`src/rtl/pacman_input_pkg.sv`:
```
// Shared constants for the pacman input conditioning stage.
// Scancodes, joy/in0/in1 bit indices, flag slots, coin FSM states.
package pacman_input_pkg;

  localparam logic [7:0] SC_UP    = 8'h75;
  localparam logic [7:0] SC_DOWN  = 8'h72;
  localparam logic [7:0] SC_LEFT  = 8'h6B;
  localparam logic [7:0] SC_RIGHT = 8'h74;

  localparam logic [8:0] SC_SKIP_A  = 9'h029;
  localparam logic [8:0] SC_SKIP_B  = 9'h014;
  localparam logic [8:0] SC_SKIP_C  = 9'h003;
  localparam logic [8:0] SC_START1  = 9'h005;
  localparam logic [8:0] SC_START2  = 9'h006;
  localparam logic [8:0] SC_COIN1   = 9'h004;
  localparam logic [8:0] SC_KSTART1 = 9'h016;
  localparam logic [8:0] SC_KSTART2 = 9'h01E;
  localparam logic [8:0] SC_KCOIN1  = 9'h02E;
  localparam logic [8:0] SC_KCOIN2  = 9'h036;
  localparam logic [8:0] SC_P2_UP   = 9'h02D;
  localparam logic [8:0] SC_P2_DOWN = 9'h02B;
  localparam logic [8:0] SC_P2_LEFT = 9'h023;
  localparam logic [8:0] SC_P2_RGT  = 9'h034;
  localparam logic [8:0] SC_P2_SKIP = 9'h01C;

  localparam int JOY_RIGHT  = 0;
  localparam int JOY_LEFT   = 1;
  localparam int JOY_DOWN   = 2;
  localparam int JOY_UP     = 3;
  localparam int JOY_SKIP   = 4;
  localparam int JOY_START1 = 5;
  localparam int JOY_START2 = 6;
  localparam int JOY_COIN   = 7;

  localparam int F_P1_U   = 0;
  localparam int F_P1_D   = 1;
  localparam int F_P1_L   = 2;
  localparam int F_P1_R   = 3;
  localparam int F_P2_U   = 4;
  localparam int F_P2_D   = 5;
  localparam int F_P2_L   = 6;
  localparam int F_P2_R   = 7;
  localparam int F_SKIP   = 8;
  localparam int F_START1 = 9;
  localparam int F_START2 = 10;
  localparam int F_COIN1  = 11;
  localparam int F_COIN2  = 12;
  localparam int NFLAGS   = 13;

  localparam int IN_UP      = 0;
  localparam int IN_LEFT    = 1;
  localparam int IN_RIGHT   = 2;
  localparam int IN_DOWN    = 3;
  localparam int IN0_SKIP   = 4;
  localparam int IN0_COIN1  = 5;
  localparam int IN0_COIN2  = 6;
  localparam int IN0_SVC    = 7;
  localparam int IN1_TEST   = 4;
  localparam int IN1_START1 = 5;
  localparam int IN1_START2 = 6;
  localparam int IN1_CAB    = 7;

  typedef enum logic [1:0] {
    COIN_IDLE,
    COIN_ACTIVE,
    COIN_WAIT_REL
  } coin_state_e;

  // Request vector is {up,down,left,right}; rotation
  // re-sources it as {left,right,down,up}.
  function automatic logic [3:0] dir_req(
    input logic u, input logic d,
    input logic l, input logic r,
    input logic rot
  );
    return rot ? {l, r, d, u} : {u, d, l, r};
  endfunction

endpackage

```
`src/rtl/pacman_input_ctrl_if.sv`:
```
// Bundle between hps_io side and the pacman core inputs.
// slave: ps2/joy/rotate/cabinet/vblank in, in0/in1 out.
interface pacman_input_ctrl_if;
  logic [10:0] ps2_key;
  logic [15:0] joy;
  logic        rotate;
  logic        cabinet;
  logic        vblank;
  logic [7:0]  in0;
  logic [7:0]  in1;

  modport master (
    output ps2_key, joy, rotate,
    output cabinet, vblank,
    input  in0, in1
  );

  modport slave (
    input  ps2_key, joy, rotate,
    input  cabinet, vblank,
    output in0, in1
  );
endinterface

```
`src/rtl/four_way_arb.sv`:
```
// Last-pressed 4-way arbiter; req/dir are {up,down,left,right}.
// Ports: clk, reset, req[3:0] in, dir[3:0] out.
module four_way_arb (
  input  logic       clk,
  input  logic       reset,
  input  logic [3:0] req,
  output logic [3:0] dir
);
  logic [3:0] a_q, b_q, mask_q, mask_d, nw;

  assign nw  = a_q & ~b_q;
  assign dir = a_q & mask_q;

  always_comb begin
    mask_d = mask_q;
    priority case (1'b1)
      nw[3]:   mask_d = 4'b1000;
      nw[2]:   mask_d = 4'b0100;
      nw[1]:   mask_d = 4'b0010;
      nw[0]:   mask_d = 4'b0001;
      default: mask_d = mask_q;
    endcase
  end

  always_ff @(posedge clk) begin
    if (reset) begin
      a_q    <= '0;
      b_q    <= '0;
      mask_q <= '0;
    end else begin
      a_q    <= req;
      b_q    <= a_q;
      mask_q <= mask_d;
    end
  end
endmodule

```
`src/rtl/pacman_input_ctrl.sv`:
```
// PS/2 + joystick conditioning into pacman in0/in1 (active low).
// Ports: clk, reset, bus (slave): ps2_key, joy, rotate, cabinet, vblank, in0, in1.
module pacman_input_ctrl
  import pacman_input_pkg::*;
#(
  parameter int COIN_FRAMES = 3
) (
  input  logic                clk,
  input  logic                reset,
  pacman_input_ctrl_if.slave  bus
);
  localparam logic [3:0] CF = 4'(COIN_FRAMES);

  logic              tog_q, tog_d;
  logic [NFLAGS-1:0] flg_q, flg_d;
  logic [8:0]        code;
  logic              pr;
  logic [3:0]        req1, req2, dir1, dir2;
  logic [2:0]        btn_q, btn_d;
  logic [1:0]        coin_req, coin_on;
  logic              vb_q, vb_rise;
  logic [7:0]        in0_q, in0_d, in1_q, in1_d;
  logic              unused_joy;

  assign unused_joy = ^bus.joy[15:8];
  assign code = bus.ps2_key[8:0];
  assign pr   = bus.ps2_key[9];

  always_comb begin
    tog_d = bus.ps2_key[10];
    flg_d = flg_q;
    if (bus.ps2_key[10] != tog_q) begin
      if (code[7:0] == SC_UP)         flg_d[F_P1_U] = pr;
      else if (code[7:0] == SC_DOWN)  flg_d[F_P1_D] = pr;
      else if (code[7:0] == SC_LEFT)  flg_d[F_P1_L] = pr;
      else if (code[7:0] == SC_RIGHT) flg_d[F_P1_R] = pr;
      else begin
        case (code)
          SC_SKIP_A, SC_SKIP_B,
          SC_SKIP_C, SC_P2_SKIP:   flg_d[F_SKIP]   = pr;
          SC_START1, SC_KSTART1:   flg_d[F_START1] = pr;
          SC_START2, SC_KSTART2:   flg_d[F_START2] = pr;
          SC_COIN1, SC_KCOIN1:     flg_d[F_COIN1]  = pr;
          SC_KCOIN2:               flg_d[F_COIN2]  = pr;
          SC_P2_UP:                flg_d[F_P2_U]   = pr;
          SC_P2_DOWN:              flg_d[F_P2_D]   = pr;
          SC_P2_LEFT:              flg_d[F_P2_L]   = pr;
          SC_P2_RGT:               flg_d[F_P2_R]   = pr;
          default:                 flg_d = flg_q;
        endcase
      end
    end
  end

  assign req1 = dir_req(
    flg_q[F_P1_U] | bus.joy[JOY_UP],
    flg_q[F_P1_D] | bus.joy[JOY_DOWN],
    flg_q[F_P1_L] | bus.joy[JOY_LEFT],
    flg_q[F_P1_R] | bus.joy[JOY_RIGHT],
    bus.rotate);

  assign req2 = dir_req(
    flg_q[F_P2_U] | bus.joy[JOY_UP],
    flg_q[F_P2_D] | bus.joy[JOY_DOWN],
    flg_q[F_P2_L] | bus.joy[JOY_LEFT],
    flg_q[F_P2_R] | bus.joy[JOY_RIGHT],
    bus.rotate);

  four_way_arb u_arb1 (
    .clk   (clk),
    .reset (reset),
    .req   (req1),
    .dir   (dir1)
  );

  four_way_arb u_arb2 (
    .clk   (clk),
    .reset (reset),
    .req   (req2),
    .dir   (dir2)
  );

  // btn_q = {start2, start1, skip}
  assign btn_d = {
    flg_q[F_START2] | bus.joy[JOY_START2],
    flg_q[F_START1] | bus.joy[JOY_START1],
    flg_q[F_SKIP]   | bus.joy[JOY_SKIP]};

  assign coin_req = {
    flg_q[F_COIN2],
    flg_q[F_COIN1] | bus.joy[JOY_COIN]};

  assign vb_rise = bus.vblank & ~vb_q;

  for (genvar g = 0; g < 2; g++) begin : g_coin
    coin_state_e st_q, st_d;
    logic [3:0]  cnt_q, cnt_d;
    logic        rq_q;

    always_comb begin
      st_d  = st_q;
      cnt_d = cnt_q;
      unique case (st_q)
        COIN_IDLE: begin
          if (coin_req[g] & ~rq_q) begin
            st_d  = COIN_ACTIVE;
            cnt_d = 4'd0;
          end
        end
        COIN_ACTIVE: begin
          if (vb_rise) begin
            cnt_d = cnt_q + 4'd1;
            if (cnt_d == CF) st_d = COIN_WAIT_REL;
          end
        end
        COIN_WAIT_REL: begin
          if (!coin_req[g]) st_d = COIN_IDLE;
        end
        default: st_d = COIN_IDLE;
      endcase
    end

    always_ff @(posedge clk) begin
      if (reset) begin
        st_q  <= COIN_IDLE;
        cnt_q <= 4'd0;
        rq_q  <= 1'b0;
      end else begin
        st_q  <= st_d;
        cnt_q <= cnt_d;
        rq_q  <= coin_req[g];
      end
    end

    assign coin_on[g] = (st_q == COIN_ACTIVE);
  end

  assign in0_d = ~{1'b0, coin_on[1], coin_on[0], btn_q[0],
                   dir1[2], dir1[0], dir1[1], dir1[3]};

  assign in1_d = {~bus.cabinet, ~btn_q[2], ~btn_q[1], 1'b1,
                  ~dir2[2], ~dir2[0], ~dir2[1], ~dir2[3]};

  always_ff @(posedge clk) begin
    tog_q <= tog_d;
    if (reset) begin
      flg_q <= '0;
      btn_q <= '0;
      vb_q  <= 1'b0;
      in0_q <= 8'hFF;
      in1_q <= 8'hFF;
    end else begin
      flg_q <= flg_d;
      btn_q <= btn_d;
      vb_q  <= bus.vblank;
      in0_q <= in0_d;
      in1_q <= in1_d;
    end
  end

  assign bus.in0 = in0_q;
  assign bus.in1 = in1_q;
endmodule

```
`src/flat_wrapper.sv`:
```
// flat-port wrapper written by rule: the top's interface ports become plain ports
module pacman_input_ctrl_flat import pacman_input_pkg::*;
#(
  parameter int COIN_FRAMES = 3
)
  (clk, reset, bus_ps2_key, bus_joy, bus_rotate, bus_cabinet, bus_vblank, bus_in0, bus_in1);
  pacman_input_ctrl_if bus_i ();
  input  logic clk;
  input  logic reset;
  input wire logic [$bits(bus_i.ps2_key)-1:0] bus_ps2_key;
  input wire logic [$bits(bus_i.joy)-1:0] bus_joy;
  input wire logic [$bits(bus_i.rotate)-1:0] bus_rotate;
  input wire logic [$bits(bus_i.cabinet)-1:0] bus_cabinet;
  input wire logic [$bits(bus_i.vblank)-1:0] bus_vblank;
  output wire logic [$bits(bus_i.in0)-1:0] bus_in0;
  output wire logic [$bits(bus_i.in1)-1:0] bus_in1;
  assign bus_i.ps2_key = bus_ps2_key;
  assign bus_i.joy = bus_joy;
  assign bus_i.rotate = bus_rotate;
  assign bus_i.cabinet = bus_cabinet;
  assign bus_i.vblank = bus_vblank;
  assign bus_in0 = bus_i.in0;
  assign bus_in1 = bus_i.in1;
  pacman_input_ctrl #(.COIN_FRAMES(COIN_FRAMES)) u_core (.clk(clk), .reset(reset), .bus(bus_i));
endmodule
```
`config.mk`:
```
export PLATFORM = asap7
export DESIGN_NAME = pacman_input_ctrl_flat
export DESIGN_NICKNAME = d
export VERILOG_FILES = /design/src/rtl/pacman_input_pkg.sv /design/src/rtl/pacman_input_ctrl_if.sv /design/src/rtl/four_way_arb.sv /design/src/rtl/pacman_input_ctrl.sv /design/src/flat_wrapper.sv
export SDC_FILE = /design/constraint.sdc
export NUM_CORES = 1
export LEC_CHECK = 0
export ABC_CLOCK_PERIOD_IN_PS = 543
export BUFFER_PORTS_ARGS = -buffer_cell BUFx2_ASAP7_75t_R
export CAP_MARGIN = 0
export CORE_MARGIN = 1
export CORE_UTILIZATION = 39
export CORNER = BC
export CTS_CLUSTER_DIAMETER = 5
export DETAILED_ROUTE_END_ITERATION = 10
export GPL_TIMING_DRIVEN = 0
export HOLD_SLACK_MARGIN = 5.0
export SLEW_MARGIN = 10
export SYNTH_ARGS = -nofsm -noshare
export SYNTH_HDL_FRONTEND = slang
export SYNTH_SLANG_ARGS = --single-unit
```
`constraint.sdc`:
```
# times in ps, capacitances in fF
create_clock -name clk -period 543 [get_ports clk]
set_input_delay 135.75 -clock clk [delete_from_list [all_inputs] [get_ports clk]]
set_output_delay 135.75 -clock clk [all_outputs]
set_load 2 [all_outputs]
```
==> results of run 1 <==
## sequential cells by signal, indices dropped and copies added, names as in the netlist, 2 cells and up
| signal | count |
|---|---|
| u_core.g_coin.st_q | 4 |
| u_core.g_coin.rq_q | 2 |
| u_core.flg_q | 13 |
| u_core.u_arb1.a_q | 4 |
| u_core.bus.in1 | 7 |
| u_core.g_coin.cnt_q | 8 |
| u_core.u_arb1.b_q | 4 |
| u_core.bus.in0 | 7 |
| u_core.u_arb1.mask_q | 4 |
| u_core.btn_q | 3 |
| u_core.u_arb2.mask_q | 4 |
| u_core.u_arb2.b_q | 4 |
| u_core.u_arb2.a_q | 4 |
## critical path, cell delays in order
cell and delay (ps):
BUFx2 16, INVx1 20, AND4x1 24, AND3x1 25, AOI211x1 24, BUFx6f 30, NAND2x1 11, OA211x2 19
## layout make-up
type / instances / share of cell area
tap: 78 / 0.0453
tie: 2 / 0.00174
multi-input combinational: 200 / 0.393
clock buffer: 13 / 0.0252
clock inverter: 2 / 0.00348
sequential: 70 / 0.406
inverter: 61 / 0.0540
buffer: 12 / 0.0203
timing repair buffer: 35 / 0.0508
## routing by layer
| layer | vias to the layer above | GRT usage | routed length (um) |
|---|---|---|---|
| M7 | - | 0 | 0 |
| M6 | 0 | 0 | 0 |
| M5 | 0 | 0.0237 | 20 |
| M4 | 30 | 0.0227 | 49 |
| M3 | 113 | 0.111 | 341 |
| M2 | 1517 | 0.125 | 294 |
| M1 | 1237 | - | - |
## cells in the final DEF (no fill, tap or decap), drive strengths merged
cell type and n:
AO32 4, OR2 4, XOR2 1, AND5 2, AND4 11, OA211 15
XNOR2 2, OAI21 6, OR4 5, INV 63, AO222 1, AOI211 3
NOR2 22, OR5 1, AND3 19, AND2 13, BUF 60, NAND3 2
AOI21 5, OR3 34, DFFHQN 70, TIEHI 2, OA21 15, NAND2 23
AO21 12
## cells by family after synthesis
logic type | share of synthesized area
other cells | 0.000995
compound gates | 0.154
simple gates | 0.284
xor+xnor | 0.0109
buf+inv | 0.0849
flops | 0.464
## power by group through the flow
stage	sequential, mW	combinational (mW)	clock (mW)
global route	0.204	0.0433	0.130
global placement	0.212	0.0411	0
floorplan	0.211	0.0314	0
finish	0.204	0.0411	0.122
detailed placement	0.212	0.0413	0
CTS	0.204	0.0414	0.123
## metrics by stage
step           hold WS [ps]  utilization
2_1_floorplan          36.4            -
3_3_place_gp           36.4        0.438
6_report               37.2        0.451
3_5_place_dp           36.6        0.438
5_1_grt                38.5        0.451
4_1_cts                37.2        0.451
## worst paths after layout
| path | from | endpoint | slack, ps | cells past startpoint |
|---|---|---|---|---|
| max | bus_ps2_key[4] | u_core.flg_q[5] | 271 | 8 |
| min | u_core.u_arb2.a_q[0] | u_core.u_arb2.b_q[0] | 37 | 1 |
| max reg2reg | u_core.tog_q | u_core.flg_q[7] | 359 | 6 |
| min reg2reg | u_core.u_arb2.a_q[0] | u_core.u_arb2.b_q[0] | 37 | 1 |
==> flow_metrics.py, run 1 <==
metrics = {
    "synth": {
        "ys_ff_latch": 70,
        "avgSynthCellArea_um2": 0.128,
        "synthArstFlopShare": 0,
        "yosys.area.top_type": "DFFHQNx1",
        "synth_top_cell_area_share": 0.464,
        "ys.flop_type": "DFFHQNx1",
        "synth_area_leaders": "DFFHQNx1 (46%), OR3x1 (6.8%), INVx1 (6.0%), NAND2x1 (4.6%), NOR2x1 (4.4%)",
        "ys_types": 28,
        "synth_common_cells": "DFFHQNx1 (70), INVx1 (60), OR3x1 (34), NAND2x1 (23), NOR2x1 (22)",
        "yosysMostFrequentCell": "DFFHQNx1",
        "ys_seq_area_frac": 0.464,
        "synth_area_um2": 43.9,
        "synthCells": 344,
        "yosysWarnings": 1,
    },
    "run": {
        "maxCapViolations": 0,
    },
    "clock_tree": {
        "clock_path_buffers": 2,
        "cts_tree": "built",
        "cts-resized-gates": 0,
        "cts_sinks": 70,
        "cts_root_buffer": "BUFx2",
        "clk_pin_slew_ps": 25,
        "cts_buffers": 9,
        "h-tree-depth": 3,
        "postCtsSetupBuffers": 0,
        "hold_buffers": 0,
        "clock_latency_ps": 46,
    },
    "power": {
        "switching_share": 0.259,
        "p_per_area_mw_per_mm2": 7300,
        "p_sw_mw": 0.0949,
        "irDropWorstVdd_v": 0.00206,
        "seq_power_share": 0.556,
        "p_leak_nw": 30.6,
        "internal_power_mw": 0.272,
        "pwr-share-comb": 0.112,
        "power_frac_clock": 0.332,
        "total_power_mw": 0.367,
    },
    "route": {
        "ant_nets": 0,
        "drc_errors": 0,
        "first_pass_iters": 3,
        "avgViaCountPerCell": 6.12,
        "avgRoutedWirePerCell_um": 1.49,
        "wl_um": 706,
        "drt_iter0_markers": 76,
        "vias": 2897,
    },
    "timing": {
        "rsz0062_at_grt": "no",
        "tightest_slew_ps": 68.0,
        "finalHoldViolations": 0,
        "setup_viol": 0,
        "skew_ps": 3.96,
        "max_slew_margin": 0.787,
        "period_needed_ps": 272,
        "tns_ps": 0,
        "fmax_mhz": 3670,
        "period_share": 0.502,
        "report.final.slew_viol_count": 0,
        "setup_ws_ps": 271,
    },
    "placement": {
        "gp_congestion": 0.542,
        "place_ws_ps": 219,
        "port_buffers": 35,
        "dpl.cell_count": 458,
        "placed_cell_area_um2": 48.8,
        "place_hpwl_um": 560,
    },
    "die": {
        "die_area_um2": 159,
        "fp.dieW_um": 12.6,
        "fp.dieH_um": 12.6,
        "fp-row-count": 39,
        "initial_core_util": 0.394,
        "coreArea_um2": 111,
        "boundaryPins": 48,
    },
    "setup_path": {
        "cp.required_ps": 579,
        "worstPathArrival_ps": 309,
        "cp-end-kind": "register",
        "critPathKind": "in -> reg",
        "start_kind": "input port",
        "cp_max_fo": 10,
    },
    "cells_and_area": {
        "fin_area_um2": 50.3,
        "seq_area_um2": 20.4,
        "fin_nets": 423,
        "multi_input_area_um2": 19.8,
        "syn_to_final_growth_pct": 14.4,
        "fillCellCount": 572,
        "drive_gt1_frac": 0.291,
        "layoutNonFillerInstCount": 473,
        "antenna_cells": 0,
    },
    "grt": {
        "grt_util_all_layers": 0.0575,
        "grt_pass1_wl_um": 1200,
        "grt_max_degree": 12,
        "grt_pass1_vias": 2761,
        "grt.overflow.total": 0,
    },
    "status": {
        "outcome": "finished clean",
    },
    "worst_hold_path": {
        "hold_class": "reg -> reg",
    },
}
(Power assumes the default switching activity.)
==> run 2: changes to the inputs <==
--- a/config.mk
+++ b/config.mk
@@ -5,7 +5,8 @@
 export SDC_FILE = /design/constraint.sdc
 export NUM_CORES = 1
 export LEC_CHECK = 0
-export ABC_CLOCK_PERIOD_IN_PS = 543
+export ABC_AREA = 1
+export ABC_CLOCK_PERIOD_IN_PS = 280
 export BUFFER_PORTS_ARGS = -buffer_cell BUFx2_ASAP7_75t_R
 export CAP_MARGIN = 0
 export CORE_MARGIN = 1
==> constraint.sdc (replaced) <==
# times in ps, capacitances in fF
create_clock -name clk -period 280 [get_ports clk]
set_input_delay 70 -clock clk [delete_from_list [all_inputs] [get_ports clk]]
set_output_delay 70 -clock clk [all_outputs]
set_load 2 [all_outputs]
==> run 2 against run 1 <==
Compared with the run above: core utilization rose by 0.31 points; sequential power rose by 94%; die area rose by 15%; combinational power rose to 2.7 times the previous value; non-clock buffer count did not move; synthesized cell count rose by 22%; clock skew fell by 0.60 ps; flip-flop and latch count did not move; global-route usage fell by 0.30 points; routed wire length rose by 4.8%; total power rose by 130%; sequential share of layout area fell by 6.0 points; critical endpoint is now bus_in0[0].
==> flow_metrics.py, run 2 <==
metrics = {
    "cells_and_area": {
        "syn_to_final_growth_pct": 14.0,
        "fin_nets": 497,
        "regMostFlops": "u_core.flg_q",
        "layoutNonFillerInstCount": 554,
        "drive_gt1_frac": 0.306,
        "final_common_cell": "INVx1",
        "top_regs": "u_core.flg_q: 13 flops, u_core.g_coin.cnt_q: 8 flops",
        "antenna_cells": 0,
        "largest_reg_flops": 13,
        "final_cell_mix": "INVx1 (78), DFFHQNx1 (70), NAND2x1 (52), NOR2x1 (47), BUFx2 (42)",
    },
    "synth": {
        "ys.flop_type": "DFFHQNx1",
        "yosysWarnings": 1,
        "synthArstFlopShare": 0,
        "yosysMostFrequentCell": "INVx1",
        "ys_seq_area_frac": 0.395,
        "synthCells": 419,
        "avgSynthCellArea_um2": 0.123,
        "ys_ff_latch": 70,
        "synth_area_leaders": "DFFHQNx1 (39%), NAND2x1 (8.8%), NOR2x1 (7.9%), INVx1 (6.6%), NAND2x2 (3.7%)",
        "synth_area_um2": 51.7,
        "synth_top_cell_area_share": 0.395,
        "synth_common_cells": "INVx1 (78), DFFHQNx1 (70), NAND2x1 (52), NOR2x1 (47)",
        "yosys.area.top_type": "DFFHQNx1",
        "ys_types": 33,
    },
    "worst_hold_path": {
        "hold_class": "in -> reg",
    },
    "route": {
        "drt_iter0_markers": 38,
        "vias": 3038,
        "wl_um": 740,
        "avgViaCountPerCell": 5.48,
        "ant_nets": 0,
        "first_pass_iters": 4,
        "drc_errors": 0,
        "avgRoutedWirePerCell_um": 1.34,
    },
    "placement": {
        "gp_congestion": 0.523,
        "place_hpwl_um": 613,
        "dpl.cell_count": 538,
        "port_buffers": 34,
    },
    "setup_path": {
        "critPathKind": "reg -> out",
        "cp_slowest_stage_delay_ps": 37,
        "start_kind": "register",
        "cp.required_ps": 210,
        "worstPathArrival_ps": 105,
        "crit_family": "flip-flops",
        "cp_max_fo": 1,
        "cp_cell_sequence": "INVx1 > BUFx2",
        "crit_buf_inv": 2,
        "slowest_stage": "DFFHQNx1",
        "cp-end-kind": "output pin",
    },
    "die": {
        "fp.dieH_um": 13.5,
        "boundaryPins": 48,
        "fp-row-count": 42,
        "fp.dieW_um": 13.5,
        "coreArea_um2": 130,
        "initial_core_util": 0.398,
        "die_area_um2": 183,
    },
    "timing": {
        "period_share": 0.626,
        "setup_viol": 0,
        "rsz0062_at_grt": "no",
        "period_needed_ps": 175,
        "finalHoldViolations": 0,
        "skew_ps": 3.35,
        "fmax_mhz": 5710,
        "tns_ps": 0,
        "report.final.slew_viol_count": 0,
        "tightest_slew_ps": 50.3,
        "max_slew_margin": 0.843,
    },
    "grt": {
        "grt_util_all_layers": 0.0545,
        "grt_pass1_wl_um": 1260,
        "grt.overflow.total": 0,
        "grt_max_degree": 13,
        "grt_pass1_vias": 2986,
        "m4_usage": 0.0210,
        "busiest_layer": "M3",
        "grt_use_m2": 0.108,
        "gr-usage-m3": 0.114,
    },
    "power": {
        "seq_power_share": 0.471,
        "internal_power_mw": 0.625,
        "p_leak_nw": 36.6,
        "switching_share": 0.257,
        "p_per_area_mw_per_mm2": 14300,
        "pwr-share-comb": 0.130,
        "irDropWorstVdd_v": 0.00383,
        "p_sw_mw": 0.216,
        "power_frac_clock": 0.398,
    },
    "clock_tree": {
        "cts-resized-gates": 0,
        "clock_latency_ps": 47,
        "h-tree-depth": 3,
        "clk_pin_slew_ps": 19,
        "cts_sinks": 70,
        "hold_buffers": 0,
        "cts_buffers": 9,
        "clock_path_buffers": 2,
        "postCtsSetupBuffers": 0,
        "cts_root_buffer": "BUFx4",
        "cts_tree": "built",
    },
    "run": {
        "maxCapViolations": 0,
    },
    "status": {
        "outcome": "finished clean",
    },
}
==> run 2: per-stage QoR <==
| stage | area (um2) | hold slack, ps | total power [mW] | worst slack [ps] | util |
|---|---|---|---|---|---|
| CTS | 58.9 | 22.1 | 0.848 | 103 | 0.454 |
| global placement | 56.7 | 36.4 | 0.519 | 69.3 | 0.437 |
| floorplan | 51.8 | 35.2 | 0.499 | 92.7 | - |
| detailed placement | 56.7 | 36.4 | 0.520 | 68.4 | 0.437 |
| global route | 58.9 | 19.9 | 0.864 | 99.2 | 0.454 |
| finish | 58.9 | 23.1 | 0.841 | 105 | 0.454 |
==> run 2: kinds of logic (layout without fill, tap and decap cells) <==
logic type	Yosys count	after routing	synth area share
simple gates	170	170	0.337
xor+xnor	1	1	0.00338
buf+inv	107	157	0.110
flops	70	70	0.395
compound gates	70	70	0.154
other cells	1	2	0.000846
==> run 2: power groups by stage <==
stage / registers, mW / clock network [mW] / logic (mW)
after floorplan: 0.409 / 0 / 0.0894
after global placement: 0.410 / 0 / 0.110
after detailed placement: 0.410 / 0 / 0.110
after CTS: 0.396 / 0.341 / 0.111
after global routing: 0.396 / 0.353 / 0.115
final: 0.396 / 0.335 / 0.110
==> run 2: cell type report <==
class                   instances  area [um2]
clock buffers                  13        2.03
clock inverters                 3       0.219
multi-input cells             241        25.6
plain buffers                  13        1.20
repair buffers                 34        2.48
well taps                      84        2.45
flip-flops and latches         70        20.4
tie cells                       2      0.0875
inverters                      94        4.49
fillers                       693        70.9
==> run 2: per-layer routing <==
| layer | vias up | routed length (um) | part of all wire |
|---|---|---|---|
| M1 | 1366 | - | - |
| M2 | 1549 | 297 | 0.40 |
| M3 | 86 | 373 | 0.50 |
| M4 | 37 | 40 | 0.054 |
| M5 | 0 | 29 | 0.039 |
| M6 | 0 | 0 | 0 |
| M7 | - | 0 | 0 |
==> run 2: worst paths after layout <==
kind / cells past startpoint / from / slack [ps] / endpoint
worst max-delay path: 2 / u_core.bus.in0[0] / 105 / bus_in0[0]
worst min-delay path: 1 / bus_ps2_key[10] / 23 / u_core.tog_q
worst max register to register: 8 / u_core.g_coin[0].st_q[0] / 116 / u_core.g_coin[0].cnt_q[1]
worst min register to register: 1 / u_core.btn_q[1] / 35 / u_core.bus.in1[5]
==> run 3: changes to the inputs <==
--- a/config.mk
+++ b/config.mk
@@ -6,7 +6,7 @@
 export NUM_CORES = 1
 export LEC_CHECK = 0
 export ABC_AREA = 1
-export ABC_CLOCK_PERIOD_IN_PS = 280
+export ABC_CLOCK_PERIOD_IN_PS = 140
 export BUFFER_PORTS_ARGS = -buffer_cell BUFx2_ASAP7_75t_R
 export CAP_MARGIN = 0
 export CORE_MARGIN = 1
==> constraint.sdc (replaced) <==
# times in ps, capacitances in fF
create_clock -name clk -period 140 [get_ports clk]
set_input_delay 35 -clock clk [delete_from_list [all_inputs] [get_ports clk]]
set_output_delay 35 -clock clk [all_outputs]
set_load 2 [all_outputs]
==> run 3 against run 2 <==
Compared with the run above: the flow now finishes with violations (negative setup slack); clock skew decreased by 0.45 ps; clock-buffer cell count up 1; flip-flop and latch count unchanged; global-route usage is 0.21 points higher; clock power is 66% higher; cell count is 5.8% higher; combinational power rose by 130%; sequential power up 100%; critical path depth is 5 higher; cell area rose by 4.9%; total power grew 90%; routed wire length grew 6.5%; largest power group unchanged.
==> flow_metrics.py, run 3 (synthesized netlist as in run 2, its figures left out) <==
metrics = {
    "timing": {
        "skew_ps": 2.91,
        "max_slew_margin": 0.842,
        "report.final.slew_viol_count": 0,
        "finalHoldViolations": 0,
        "period_share": 1.11,
        "tightest_slew_ps": 50.5,
        "setup_ws_ps": -14.8,
        "setup_viol": 14,
        "fmax_mhz": 6460,
        "rsz0062_at_grt": "yes",
        "period_needed_ps": 155,
    },
    "cells_and_area": {
        "regMostFlops": "u_core.flg_q",
        "top_regs": "u_core.flg_q: 13 flops, u_core.g_coin.cnt_q: 8 flops",
        "fin_nets": 529,
        "final_common_cell": "INVx1",
        "antenna_cells": 0,
        "final_cell_mix": "INVx1 (76), DFFHQNx1 (68), NAND2x1 (49), NOR2x1 (45), BUFx2 (39)",
        "largest_reg_flops": 13,
        "fin_area_um2": 61.8,
        "syn_to_final_growth_pct": 19.6,
        "drive_gt1_frac": 0.369,
    },
    "worst_hold_path": {
        "hold_class": "in -> reg",
    },
    "setup_path": {
        "start_kind": "register",
        "cp.required_ps": 174,
        "critPathKind": "reg -> reg",
        "worstPathArrival_ps": 189,
        "cp-end-kind": "register",
        "cp_max_fo": 8,
    },
    "clock_tree": {
        "cts_tree": "built",
        "h-tree-depth": 3,
        "clock_path_buffers": 2,
        "cts_root_buffer": "BUFx4",
        "cts_buffers": 9,
        "clk_pin_slew_ps": 17,
        "clock_latency_ps": 46,
        "cts_sinks": 70,
    },
    "power": {
        "switching_share": 0.264,
        "internal_power_mw": 1.18,
        "pwr-share-comb": 0.158,
        "power_frac_clock": 0.347,
        "p_sw_mw": 0.423,
        "p_per_area_mw_per_mm2": 25900,
        "irDropWorstVdd_v": 0.00593,
        "p_leak_nw": 40.5,
        "seq_power_share": 0.495,
    },
    "die": {
        "initial_core_util": 0.398,
        "fp-row-count": 42,
        "boundaryPins": 48,
        "fp.dieH_um": 13.5,
        "coreArea_um2": 130,
        "die_area_um2": 183,
        "fp.dieW_um": 13.5,
    },
    "grt": {
        "grt_pass1_wl_um": 1330,
        "grt_max_degree": 12,
        "grt.overflow.total": 0,
        "grt_util_all_layers": 0.0566,
        "grt_pass1_vias": 3153,
    },
    "status": {
        "outcome": "finished, violations left",
        "violations": "negative setup slack",
    },
    "route": {
        "avgRoutedWirePerCell_um": 1.34,
        "drc_errors": 0,
        "avgViaCountPerCell": 5.37,
        "ant_nets": 0,
        "drt_iter0_markers": 50,
        "drt-m2-wl_um": 314,
        "wl_m4_um": 41,
        "vias": 3148,
        "m3_length_um": 402,
        "first_pass_iters": 3,
        "wl_um": 788,
    },
    "placement": {
        "place_hpwl_um": 613,
        "placed_cell_area_um2": 56.9,
        "port_buffers": 34,
        "gp_congestion": 0.520,
        "place_ws_ps": -38.5,
    },
    "run": {
        "maxCapViolations": 0,
    },
}
run 3: timing repair:
| item | 4_1_cts | 5_1_grt |
|---|---|---|
| setup buffers | 13 | 10 |
| gates cloned | 0 | 0 |
| resized for setup | 17 | 4 |
| hold buffers | 9 | 0 |
| setup endpoints to repair | 28 | 33 |
| pin swaps | 11 | 24 |
| endpoints found under the hold margin | 7 | 0 |
run 3: worst paths after layout:
kind                         from                   end  slack (ps)  cells past startpoint
setup / recovery     u_core.tog_q      u_core.flg_q[12]         -15                      7
hold / removal              reset  u_core.u_arb1.b_q[2]          12                      3
setup reg to reg     u_core.tog_q      u_core.flg_q[12]         -15                      7
hold reg to reg   u_core.btn_q[2]     u_core.bus.in1[6]          35                      1
run 3: layer usage:
metal  part of all wire  vias to the layer above  GRT usage
M1                    -                     1430          -
M2                 0.40                     1591      0.116
M5                0.037                        0     0.0242
M7                    0                        -          0
M6                    0                        0          0
M4                0.052                       34     0.0197
M3                 0.51                       93      0.116
run 3: final cells by class:
type | instances | area [um2]
Buffer | 13 | 1.20
Clock buffer | 14 | 1.65
Clock inverter | 2 | 0.146
Fill cell | 690 | 68.0
Inverter | 94 | 4.53
Multi-Input combinational cell | 241 | 25.9
Sequential cell | 70 | 20.4
Tap cell | 84 | 2.45
Tie cell | 2 | 0.0875
Timing Repair Buffer | 66 | 5.41
run 3: power by group through the flow:
stage	combinational [mW]	sequential, mW	clock, mW
2_1_floorplan	0.181	0.818	0
3_3_place_gp	0.222	0.819	0
3_5_place_dp	0.224	0.820	0
4_1_cts	0.244	0.793	0.566
5_1_grt	0.265	0.793	0.587
6_report	0.252	0.793	0.555
run 3: critical path, cell delays in order (launching register included):
cell	delay, ps
DFFHQNx1	41
XNOR2x1	21
INVx2	11
NOR2x2	14
INVx2	10
NOR3x2	22
NAND3x1	11
AOI21x1	9
run 3: stage by stage:
stage	power, mW	setup TNS [ps]	std cells	util	hold WS (ps)
finish	1.60	-150	586	0.476	11.9
global route	1.64	-284	586	0.476	11.0
CTS	1.60	-173	576	0.469	11.3
detailed placement	1.04	-637	538	0.438	36.6
global placement	1.04	-616	538	0.438	36.4
floorplan	1.00	-157	420	-	25.8
